### src/rtl/shared_alu_arbiter.sv
// ============================================================================
// Module   : shared_alu_arbiter
// Purpose  : Two-requester round-robin front end for one shared arithmetic
//            unit (SUB, MUL, and optionally an iterative DIV/MOD).
// Revision : 1.0 - initial release
// ----------------------------------------------------------------------------
// Ports
//   clk                      sole clock, rising edge
//   rst                      asynchronous active-high reset
//   reqN_valid/op/a/b        requester N operation (op: 0 SUB 1 MUL 2 DIV 3 MOD)
//   reqN_ready               combinational accept strobe (IDLE only)
//   rsp_valid                one-cycle result strobe, no back-pressure
//   rsp_id                   requester that owns the response
//   rsp_result               WIDTH-bit result
//   rsp_err                  divide-by-zero / unsupported-op flag
// Configuration
//   SHARED_ALU_DIVMOD_EN     when defined, builds the restoring divider and the
//                            BUSY state; otherwise DIV/MOD answer rsp_err=1,
//                            rsp_result=0 one cycle after acceptance.
// ============================================================================
`default_nettype none

module shared_alu_arbiter #(
  parameter int WIDTH = 8
) (
  input  logic             clk,
  input  logic             rst,
  input  logic             req0_valid,
  input  logic [1:0]       req0_op,
  input  logic [WIDTH-1:0] req0_a,
  input  logic [WIDTH-1:0] req0_b,
  input  logic             req1_valid,
  input  logic [1:0]       req1_op,
  input  logic [WIDTH-1:0] req1_a,
  input  logic [WIDTH-1:0] req1_b,
  output logic             req0_ready,
  output logic             req1_ready,
  output logic             rsp_valid,
  output logic             rsp_id,
  output logic [WIDTH-1:0] rsp_result,
  output logic             rsp_err
);

  localparam logic [1:0] OP_SUB = 2'd0;
  localparam logic [1:0] OP_MUL = 2'd1;
  localparam logic [1:0] OP_DIV = 2'd2;

`ifdef SHARED_ALU_DIVMOD_EN
  typedef enum logic [1:0] {S_IDLE = 2'd0, S_BUSY = 2'd1, S_RESP = 2'd2} state_t;
  localparam int CNT_W = (WIDTH > 1) ? $clog2(WIDTH) : 1;
`else
  typedef enum logic [1:0] {S_IDLE = 2'd0, S_RESP = 2'd2} state_t;
`endif

  state_t           state_q;
  logic             prio_q;        // requester currently holding priority
  logic             rsp_valid_q;
  logic             rsp_id_q;
  logic [WIDTH-1:0] rsp_result_q;
  logic             rsp_err_q;

  // --------------------------------------------------------------------------
  // Round-robin arbitration. A requester that drops valid before being
  // granted simply never wins, so it cannot disturb the priority pointer.
  // --------------------------------------------------------------------------
  logic             grant0;
  logic             grant1;
  logic             accept_ok;
  logic             sel_id;
  logic [1:0]       sel_op;
  logic [WIDTH-1:0] sel_a;
  logic [WIDTH-1:0] sel_b;
  logic [WIDTH-1:0] sub_res;
  logic [WIDTH-1:0] mul_res;

  always_comb begin
    grant0  = req0_valid && (!prio_q || !req1_valid);
    grant1  = req1_valid && ( prio_q || !req0_valid);
    sel_id  = grant1;
    sel_op  = grant1 ? req1_op : req0_op;
    sel_a   = grant1 ? req1_a  : req0_a;
    sel_b   = grant1 ? req1_b  : req0_b;
    // Result width equals operand width, so only the low WIDTH bits survive.
    sub_res = sel_a - sel_b;
    mul_res = sel_a * sel_b;
  end

  assign accept_ok  = (state_q == S_IDLE) && !rst;
  assign req0_ready = accept_ok && grant0;
  assign req1_ready = accept_ok && grant1;

`ifdef SHARED_ALU_DIVMOD_EN
  // --------------------------------------------------------------------------
  // Restoring divider: one quotient bit per cycle, MSB first. The dividend is
  // shifted out of the quotient register while quotient bits shift in.
  // --------------------------------------------------------------------------
  logic [WIDTH-1:0] div_rem_q;
  logic [WIDTH-1:0] div_quo_q;
  logic [WIDTH-1:0] div_dvs_q;
  logic [CNT_W-1:0] div_cnt_q;
  logic             div_mod_q;     // 1: MOD, 0: DIV
  logic [WIDTH-1:0] div_rem_d;
  logic [WIDTH-1:0] div_quo_d;
  logic [WIDTH:0]   div_shift;
  logic [WIDTH:0]   div_trial;

  always_comb begin
    div_shift = {div_rem_q, div_quo_q[WIDTH-1]};
    div_trial = div_shift - {1'b0, div_dvs_q};
    // Bit WIDTH of the trial difference is set exactly when it went negative.
    if (!div_trial[WIDTH]) begin
      div_rem_d = div_trial[WIDTH-1:0];
    end else begin
      div_rem_d = div_shift[WIDTH-1:0];
    end
    div_quo_d = {div_quo_q[WIDTH-2:0], ~div_trial[WIDTH]};
  end
`endif

  // --------------------------------------------------------------------------
  // Control FSM with registered response outputs.
  // --------------------------------------------------------------------------
  always_ff @(posedge clk or posedge rst) begin
    if (rst) begin
      state_q      <= S_IDLE;
      prio_q       <= 1'b0;
      rsp_valid_q  <= 1'b0;
      rsp_id_q     <= 1'b0;
      rsp_result_q <= '0;
      rsp_err_q    <= 1'b0;
`ifdef SHARED_ALU_DIVMOD_EN
      div_rem_q    <= '0;
      div_quo_q    <= '0;
      div_dvs_q    <= '0;
      div_cnt_q    <= '0;
      div_mod_q    <= 1'b0;
`endif
    end else begin
      case (state_q)
        S_IDLE: begin
          rsp_valid_q <= 1'b0;
          if (grant0 || grant1) begin
            prio_q   <= ~sel_id;
            rsp_id_q <= sel_id;
            case (sel_op)
              OP_SUB: begin
                rsp_result_q <= sub_res;
                rsp_err_q    <= 1'b0;
                rsp_valid_q  <= 1'b1;
                state_q      <= S_RESP;
              end
              OP_MUL: begin
                rsp_result_q <= mul_res;
                rsp_err_q    <= 1'b0;
                rsp_valid_q  <= 1'b1;
                state_q      <= S_RESP;
              end
              default: begin
`ifdef SHARED_ALU_DIVMOD_EN
                if (sel_b == '0) begin
                  // Divide by zero: all ones for DIV, dividend for MOD.
                  rsp_result_q <= (sel_op == OP_DIV) ? '1 : sel_a;
                  rsp_err_q    <= 1'b1;
                  rsp_valid_q  <= 1'b1;
                  state_q      <= S_RESP;
                end else begin
                  div_rem_q <= '0;
                  div_quo_q <= sel_a;
                  div_dvs_q <= sel_b;
                  div_cnt_q <= '0;
                  div_mod_q <= sel_op[0];
                  state_q   <= S_BUSY;
                end
`else
                rsp_result_q <= '0;
                rsp_err_q    <= 1'b1;
                rsp_valid_q  <= 1'b1;
                state_q      <= S_RESP;
`endif
              end
            endcase
          end
        end
`ifdef SHARED_ALU_DIVMOD_EN
        S_BUSY: begin
          div_rem_q <= div_rem_d;
          div_quo_q <= div_quo_d;
          div_cnt_q <= div_cnt_q + CNT_W'(1);
          if (div_cnt_q == CNT_W'(WIDTH - 1)) begin
            rsp_result_q <= div_mod_q ? div_rem_d : div_quo_d;
            rsp_err_q    <= 1'b0;
            rsp_valid_q  <= 1'b1;
            state_q      <= S_RESP;
          end
        end
`endif
        S_RESP: begin
          rsp_valid_q <= 1'b0;
          state_q     <= S_IDLE;
        end
        default: begin
          rsp_valid_q <= 1'b0;
          state_q     <= S_IDLE;
        end
      endcase
    end
  end

  assign rsp_valid  = rsp_valid_q;
  assign rsp_id     = rsp_id_q;
  assign rsp_result = rsp_result_q;
  assign rsp_err    = rsp_err_q;

endmodule

`default_nettype wire

### config.mk
export PLATFORM = ihp-sg13g2
export DESIGN_NAME = shared_alu_arbiter
export DESIGN_NICKNAME = d
export VERILOG_FILES = /design/src/rtl/shared_alu_arbiter.sv
export SDC_FILE = /design/constraint.sdc
export NUM_CORES = 1
export LEC_CHECK = 0
export BUFFER_PORTS_ARGS = -buffer_cell sg13g2_buf_2
export CAP_MARGIN = 20
export CORE_UTILIZATION = 40
export DETAILED_ROUTE_END_ITERATION = 10
export PLACE_DENSITY = 0.57
export SLEW_MARGIN = 25
export SYNTH_ARGS = -nofsm -noshare
export SYNTH_HDL_FRONTEND = slang
export SYNTH_SLANG_ARGS = --single-unit
### constraint.sdc
create_clock -name clk -period 2.25 [get_ports clk]
set_clock_uncertainty 0.2 [all_clocks]
set_input_delay 0.1125 -clock clk [delete_from_list [all_inputs] [get_ports clk]]
set_output_delay 0.1125 -clock clk [all_outputs]
set_load 0.005 [all_outputs]
# Word level (Yosys, flattened, before mapping)
# Index checks and enable logic that the tools add are counted.
# totals
wordCells	36
out_inout_bits	13
register_bits	14
# op_classes
mux	9
reduce_logical	16
multipliers	1
n_bitwise	1
n_eq_ne	2
addsub	1
# op_table
operator	count
$mux 8	2
$pmux 8 s2	1
$mul 8x8->8	1
$sub 8x8->8	1
$mux 2	3
$logic_and 1x1->1	5
$logic_not 1->1	4
$logic_not 2->1	2
$logic_or 1x1->1	3
$mux 1	3
$eq 2x1->1 const B	1
$ne 2x1->1 const B	1
$reduce_and 2->1	1
$reduce_or 2->1	1
$not 1->1	1

# Depth between registers and ports, before layout
# Gate-level depths: netlist of run 1.
# logic_depth
depth_word	7
ltp_mapped	15

# Least setup slack after synthesis of run 1
# Ideal clock, no wire load.
# synth_path
path_kind	flip-flop to flip-flop
start	reg prio_q
end	reg rsp_result_q[7] (netlist: rsp_result[7])
n_path_buf	2
stages_incl_launch_ff	13
slack_ns	0.171
required_time_ns	1.928
setup_time_ns	0.122
t_arrival_ns	1.757
cell_sequence	dfrbpq_1 > nand2b_1 > nand2_1 > buf_4 > mux2_1 > xnor2_1 > mux2_1 > a221oi_1 > a21o_1 > buf_2 > a21oi_1 > or4_1 > nand4_1
# synth_via
elab_chain_cells	5
# synth_lines
element	line	source
start: declaration	56	logic prio_q;
start signal: assignment	143	prio_q <= ~sel_id;
$logic_or 1x1->1 or $logic_not 1->1 (tied branches)	78, 77	
$logic_and 1x1->1 or $logic_or 1x1->1 (tied branches)	78, 77	
$mux 8, or another cell as far along	81	sel_a = grant1 ? req1_a : req0_a;
$mul 8x8->8, or another cell as far along	85	mul_res = sel_a * sel_b;
$pmux 8 s2 or $reduce_and 2->1 (tied branches)	-	
end signal: assignment	147	rsp_result_q <= sub_res;
end signal: assignment	153	rsp_result_q <= mul_res;
end: declaration	59	logic [WIDTH-1:0] rsp_result_q;
# Several ways; a longest one is shown, not always the timed one.
# A chain may end at the register's enable or synchronous reset.

# Worst setup path after layout of run 1
# layout_path
start	reg prio_q
end	reg rsp_result_q[6] (netlist: rsp_result[6])
# The elaborated chain is that of the path after synthesis.

==> results of run 1 <==
cells in the mapped netlist, types with 15 or more instances:
master / count
nand2_1: 86
nand3_1: 22
nor2_1: 23
xnor2_1: 42
a22oi_1: 20
inv_1: 16
o21ai_1: 51
a221oi_1: 16
nand4_1: 17
mux2_1: 24
nor3_1: 16
a21oi_1: 27
and2_1: 18
xor2_1: 20
buf_2: 17
nand2b_1: 15
how the worst max path moves through the flow:
stage	slack, ps	cells past startpoint	endpoint
finish	-10	13	rsp_result[6]
global route	-160	13	rsp_result[6]
CTS	-3	13	rsp_result[6]
detailed placement	-90	13	rsp_result[6]
global placement	-40	13	rsp_result[7]
floorplan	170	12	rsp_result[7]
power by group through the flow:
stage	clock [W]	combinational, W	sequential, W
3_3_place_gp	0	0.000907	0.000415
2_1_floorplan	0	0.000651	0.000415
3_5_place_dp	0	0.000919	0.000418
5_1_grt	0.000115	0.00107	0.000419
6_report	0.000103	0.000975	0.000413
4_1_cts	0.000106	0.000940	0.000414
routing by layer:
metal | share of wire (%) | global-route usage, % | vias up
Metal5 | 0.19 | 0 | -
Metal4 | 6.7 | 0.1867 | 4
Metal3 | 43 | 13.93 | 186
Metal2 | 50 | 23.15 | 1921
Metal1 | - | - | 2070
tightest hold or removal path: cells and delay by family:
family	cells	cell delay, ps
mux	2	180
buf+inv	1	60
sequential cells by signal, indices dropped and copies added, names as in the netlist:
register / flops
rsp_result: 8
prio_q: 1
rsp_err: 1
rsp_id: 1
rsp_valid: 1
state_q: 1
final cells by class:
class	count	area [um2]
Sequential cell	13	638.7
Multi-Input combinational cell	444	4708
Fill cell	958	7258
Clock inverter	1	5.443
Timing Repair Buffer	168	1422
Clock buffer	3	43.55
Inverter	17	97.98
metrics by stage:
step	power [W]	TNS [ps]	hold slack, ps	setup WS [ps]	std cells
finish	0.001491	-14.62	35.55	-14.62	646
floorplan	0.001066	0	45.93	171.2	520
global placement	0.001322	-92.47	72.02	-36.09	622
global route	0.001603	-358.4	48.75	-160.7	646
detailed placement	0.001337	-206.3	75.66	-89.62	622
CTS	0.001460	-2.857	26.79	-2.857	640
repair_timing:
action / in CTS / in global routing
endpoints found under the setup margin: 3 / 4
pin swaps: 18 / 12
hold buffers: 1 / 0
setup buffers: 13 / 6
resized for setup: 5 / 14
endpoints found under the hold margin: 1 / 0
gates cloned: 0 / 0
cells by family (layout without fill, tap and decap cells):
logic type | after synthesis | count (layout) | synth area share [%]
and+or+nand+nor | 234 | 234 | 34.64
AOI/OAI and AO/OA | 124 | 124 | 21.73
buffers and inverters | 63 | 189 | 10.26
xor gates and xnor gates | 62 | 62 | 15.23
muxes | 24 | 24 | 7.370
DFF | 13 | 13 | 10.78
==> metrics.md, run 1 <==
| Metric | Value |
|---|---|
| Fmax | `0.4416 GHz` |
| Initial antenna violation count | `0` |
| Worst setup path startpoint | `prio_q` |
| Initial Util | `41.69%` |
| Worst r2r dst | `rsp_result[6]` |
| Yosys warning count | `1` |
| CP Data Arrival Time | `2120 ps` |
| Worst min-delay path class | `primary input to register` |
| Clock slew at reported path FFs | `50 ps` |
| # Taps | `0` |
| Synth Instances | `520` |
| Clock Latency Late Sink | `180 ps` |
| Unrepaired setup endpoints after global routing | `yes` |
| Vias in the first global route | `3915` |
| CTS tree | `done` |
| Root buffer cell | `buf_4` |
| I/O Buffers | `52` |
| Worst Path Buf+Inv | `2` |
| Crit path time final | `2265 ps` |
| Largest net degree at the start of global routing | `9` |
| Die H | `156.5 um` |
| Fin nets | `687` |
| Htree depth | `1` |
| Share of cells above drive strength 1 | `14.55%` |
| Vias | `4181` |
| Diodes inserted | `0` |
| GPL Wtd Cong | `0.5333` |
| Drt first pass iters | `5` |
| Most frequent cells in the layout | `93 x buf_1, 84 x nand2_1, 68 x buf_2, 51 x o21ai_1, 42 x xnor2_1` |
| Crit-path max FO | `6` |
| Logic pwr share | `65.4%` |
| Avg WL per Cell | `25.92 um` |
| CTS Sinks | `13` |
| Net Count, Synth | `560` |
| Peak VDD IR | `3.523 mV` |
| Setup WS post-layout | `-14.62 ps` |
| Netlist cell types | `34` |
| Total routed wirelength | `16750 um` |
| Die W | `156.5 um` |
| Critical path's top delay family | `compound AO/OA/AOI/OAI gates` |
| WL Metal4 | `1116 um` |
| Synth area leaders | `dfrbpq_1 11%, nand2_1 11%, xnor2_1 10%` |
| Worst Path Required | `2100 ps` |
| Cell Area, Synth | `0.005910 mm2` |
| First-pass GRT wire length | `25550 um` |
| Worst hold stages | `3` |
| Vias per cell | `6.472` |
| Final core utilization | `48.80%` |
| Wl on Metal2 | `8319 um` |
| Residual DRC | `0` |
| Die area | `0.02451 mm2` |
| GRT Residual Overflow | `0` |
| Seq cells post-synth | `13` |
| PwrDens | `215.6 mW/mm2` |
| Pins over their fanout limit | `0` |
| Total track usage | `9.058%` |
| Sequential share of the synthesized area | `10.78%` |
| Crit-path cells | `nand2b_2 -> buf_8 -> buf_8 -> a21o_1 -> a221oi_1 -> or3_1 -> a21o_1 -> and4_1 -> o21ai_1 -> and3_2 -> or2_1 -> a221oi_1 -> o21ai_1` |
| Final Setup Violations | `1` |
| Static Leak | `471.1 nW` |
| Worst-margin pin slew | `402.4 ps` |
| Num rows | `31` |
| R2r setup slk | `-10 ps` |
| Yosys top cell area share | `10.78%` |
| Relative slew slack | `83.95%` |
| P_sw | `0.0006093 W` |
| Largest stage delay on the critical path | `230 ps` |
| Critical Path Slowest Stage Cell | `a221oi_1` |
| Clock network fraction of total power | `6.9%` |
| Final Cell Area | `0.006916 mm2` |
| Reg power frac | `27.7%` |
| Ports | `53` |
| Area leader, netlist | `dfrbpq_1` |
| Internal | `0.0008811 W` |
| Post-synth top flop | `dfrbpq_1` |
| Area Growth Syn to Fin | `17.04%` |
| Critical hold path startpoint | `req1_op[1]` |
| Most common cell after layout, fill and taps aside | `buf_1` |
| CP startpoint kind | `register` |
| Routed length on Metal3 | `7277 um` |
| Sw Ratio | `40.87%` |
| Core ar. | `0.01417 mm2` |
| Status | `finished with violations` |
| Max-cap viol count | `0` |
| Final worst path period share | `100.6%` |
| RR Startpoint | `prio_q` |
| DP Area | `0.006624 mm2` |
| Iter 0 DRT Violations | `390` |
| R2R cell count | `13` |
| Fin. max-slew vios | `0` |
| Failing checks | `negative setup slack` |
| CP Class | `register to register` |
| Synthesized area per cell | `11.36 um2` |
| Hold Path End | `rsp_err` |
| Final hold viol count | `0` |
| Dpl hpwl | `13930 um` |
| Final antenna-violating net count | `0` |
| CTS Buf Count | `3` |
| Clock tree buffer depth | `2` |
| Kind of end point of the critical path | `register` |
No activity file was read; power rests on OpenSTA's default activity.
==> inputs of run 2 (changes only) <==
--- a/config.mk
+++ b/config.mk
@@ -10,6 +10,7 @@
 export CORE_UTILIZATION = 40
 export DETAILED_ROUTE_END_ITERATION = 10
 export PLACE_DENSITY = 0.57
+export SKIP_LAST_GASP = 1
 export SLEW_MARGIN = 25
 export SYNTH_ARGS = -nofsm -noshare
 export SYNTH_HDL_FRONTEND = slang
==> run 2 against run 1 <==
The flow still finishes with violations (negative setup slack). Flip-flop and latch count stayed put. Critical path type unchanged. Non-clock buffer count stayed put. Wire length is 0.26% lower. Final cell count stayed put. Fmax is 0.37% higher. Core utilization is 0.17 points lower. Die area stayed put. Via count is 1.6% lower. Highest routed layer is now Metal4. Final area is 0.34% lower. Combinational power is 0.9% lower.
==> metrics.md, run 2 (synthesis gave the netlist of run 1 again) <==
| Metric | Value |
|---|---|
| Status | `finished with violations` |
| Failing checks | `negative setup slack` |
| Die W | `156.5 um (unchanged)` |
| Logic pwr share | `65.2% (-0.2 points)` |
| Die H | `156.5 um (unchanged)` |
| FF/Latch Area | `638.7 um2 (unchanged)` |
| Pre-CTS WS | `-89.62 ps (unchanged)` |
| Static Leak | `470.8 nW (about the same)` |
| GRT Residual Overflow | `0 (unchanged)` |
| CTS Buf Count | `3 (unchanged)` |
| Ports | `53 (unchanged)` |
| Worst r2r dst | `rsp_result[6]` |
| Final antenna-violating net count | `0 (unchanged)` |
| Worst min-delay path class | `primary input to register` |
| FILL cells | `964 (+0.63%)` |
| Unrepaired setup endpoints after global routing | `yes` |
| Worst Path Required | `2100 ps (about the same)` |
| Most common cell after layout, fill and taps aside | `buf_1` |
| Fin. max-slew vios | `0 (unchanged)` |
| CTS tree | `done` |
| Root buffer cell | `buf_4` |
| Fmax | `0.4432 GHz (+0.37%)` |
| First-pass GRT wire length | `25550 um (unchanged)` |
| Sw Ratio | `40.80% (-0.063 points)` |
| Core ar. | `0.01417 mm2 (unchanged)` |
| Die area | `0.02451 mm2 (unchanged)` |
| PwrDens | `215.1 mW/mm2 (-0.23%)` |
| Final Setup Violations | `1 (unchanged)` |
| Diodes inserted | `0 (unchanged)` |
| Largest net degree at the start of global routing | `9 (unchanged)` |
| Vias in the first global route | `3915 (unchanged)` |
| Setup WS post-layout | `-6.173 ps (+8.449 ps)` |
| Final TNS setup | `-6.173 ps (+8.449 ps)` |
| Crit-path max FO | `6 (unchanged)` |
| Largest stage delay on the critical path | `220 ps (about the same)` |
| # Taps | `0 (unchanged)` |
| Clock Latency Late Sink | `180 ps (about the same)` |
| Htree depth | `1 (unchanged)` |
| I/O Buffers | `52 (unchanged)` |
| Internal | `0.0008771 W (-0.46%)` |
| Initial antenna violation count | `0 (unchanged)` |
| Final core utilization | `48.63% (-0.17 points)` |
| Clock slew at reported path FFs | `50 ps (about the same)` |
| RR Startpoint | `prio_q` |
| GPL Wtd Cong | `0.5333 (unchanged)` |
| Avg WL per Cell | `25.85 um (-0.26%)` |
| Peak VDD IR | `3.525 mV (about the same)` |
| Worst Path Buf+Inv | `2 (unchanged)` |
| CP Class | `register to register` |
| Max-cap viol count | `0 (unchanged)` |
| CP Depth | `13 (unchanged)` |
| P_sw | `0.0006049 W (-0.72%)` |
| CP endpoint | `rsp_result[6]` |
| Worst-margin pin slew | `401.4 ps (-1.027 ps)` |
| Area of the multi-input gates | `0.004694 mm2 (-0.31%)` |
| Clock network fraction of total power | `7.0% (about the same)` |
| Iter 0 DRT Violations | `346 (-11%)` |
| Relative slew slack | `83.99% (about the same)` |
| R2R cell count | `13 (unchanged)` |
| R2r setup slk | `-6 ps (about the same)` |
| Worst setup path startpoint | `prio_q` |
| Reg power frac | `27.8% (about the same)` |
| Dpl hpwl | `13930 um (unchanged)` |
| Fin nets | `687 (unchanged)` |
| Share of cells above drive strength 1 | `13.47% (-1.1 points)` |
| Critical path's top delay family | `compound AO/OA/AOI/OAI gates` |
| Max FFs per register | `8 (unchanged)` |
| Worst hold stages | `3 (unchanged)` |
| CP Data Arrival Time | `2110 ps (about the same)` |
| Residual DRC | `0 (unchanged)` |
| Final worst path period share | `100.3% (-0.38 points)` |
| Initial Util | `41.69% (unchanged)` |
| Crit-path cells | `nand2b_2 -> buf_8 -> buf_8 -> a21o_1 -> a221oi_1 -> or3_1 -> a21o_1 -> and4_1 -> o21ai_1 -> and3_2 -> or2_1 -> a221oi_1 -> o21ai_1` |
| Total track usage | `9.058% (unchanged)` |
| Drt first pass iters | `4 (-1)` |
| Critical Path Slowest Stage Cell | `a221oi_1` |
| Pins over their fanout limit | `0 (unchanged)` |
| Crit path time final | `2256 ps (-8.449 ps)` |
| Most frequent cells in the layout | `95 x buf_1, 85 x nand2_1, 67 x buf_2, 51 x o21ai_1, 42 x xnor2_1` |
| CP startpoint kind | `register` |
| Num rows | `31 (unchanged)` |
| CTS Sinks | `13 (unchanged)` |
| Total routed wirelength | `16700 um (-0.26%)` |
| Clock tree buffer depth | `2 (unchanged)` |
| Vias per cell | `6.372 (-1.6%)` |
| Critical hold path startpoint | `req1_op[1]` |
| Area Growth Syn to Fin | `16.64%` |
| Kind of end point of the critical path | `register` |
| Final hold viol count | `0 (unchanged)` |
| Vias | `4116 (-1.6%)` |
run 2: per-layer routing:
layer,vias up,track usage (%),wire [um]
Metal1,2069,-,-
Metal2,1882,23.15,8148
Metal3,165,13.93,7241
Metal4,0,0.1867,1312
Metal5,-,0,0
run 2: area by class of cell:
| type | count | area share (%) |
|---|---|---|
| flip-flops and latches | 13 | 9.266 |
| clock inverters | 1 | 0.07897 |
| clock buffers | 3 | 0.6317 |
| repair buffers | 168 | 20.51 |
| multi-input cells | 444 | 68.10 |
| inverters | 17 | 1.421 |
run 2: worst min path at each step:
stage                     to  slack (ps)
3_5_place_dp   rsp_result[5]          80
3_3_place_gp   rsp_result[2]          70
4_1_cts              rsp_err          30
6_report             rsp_err          40
5_1_grt              rsp_err          50
2_1_floorplan         prio_q          50
run 2: worst reg2reg max path, delay by kind of cell, from the launching register on:
| family | cells | stage delay, ps |
|---|---|---|
| buf+inv | 2 | 180 |
| simple gates | 5 | 740 |
| flops | 1 | 200 |
| compound gates | 6 | 820 |
run 2: timing repair:
item	in CTS	in global routing
hold buffers	1	0
hold endpoints to repair	1	0
gates resized for setup	5	6
pin swaps	18	12
setup endpoints to repair	3	4
setup buffers	13	6
run 2: power groups by stage:
stage	logic (W)	registers [W]	clock network [W]
after detailed placement	0.000919	0.000418	0
after floorplan	0.000651	0.000415	0
after global routing	0.00106	0.000419	0.000115
final	0.000966	0.000413	0.000104
after CTS	0.000940	0.000414	0.000106
after global placement	0.000907	0.000415	0
run 2: stage by stage:
| stage | cell area (um2) | hold WS [ps] | total power, W | std cells |
|---|---|---|---|---|
| finish | 6893 | 35.44 | 0.001482 | 646 |
| global route | 6893 | 48.75 | 0.001598 | 646 |
| CTS | 6800 | 26.79 | 0.001460 | 640 |
| detailed placement | 6624 | 75.66 | 0.001337 | 622 |
| global placement | 6624 | 72.02 | 0.001322 | 622 |
| floorplan | 5910 | 45.93 | 0.001066 | 520 |
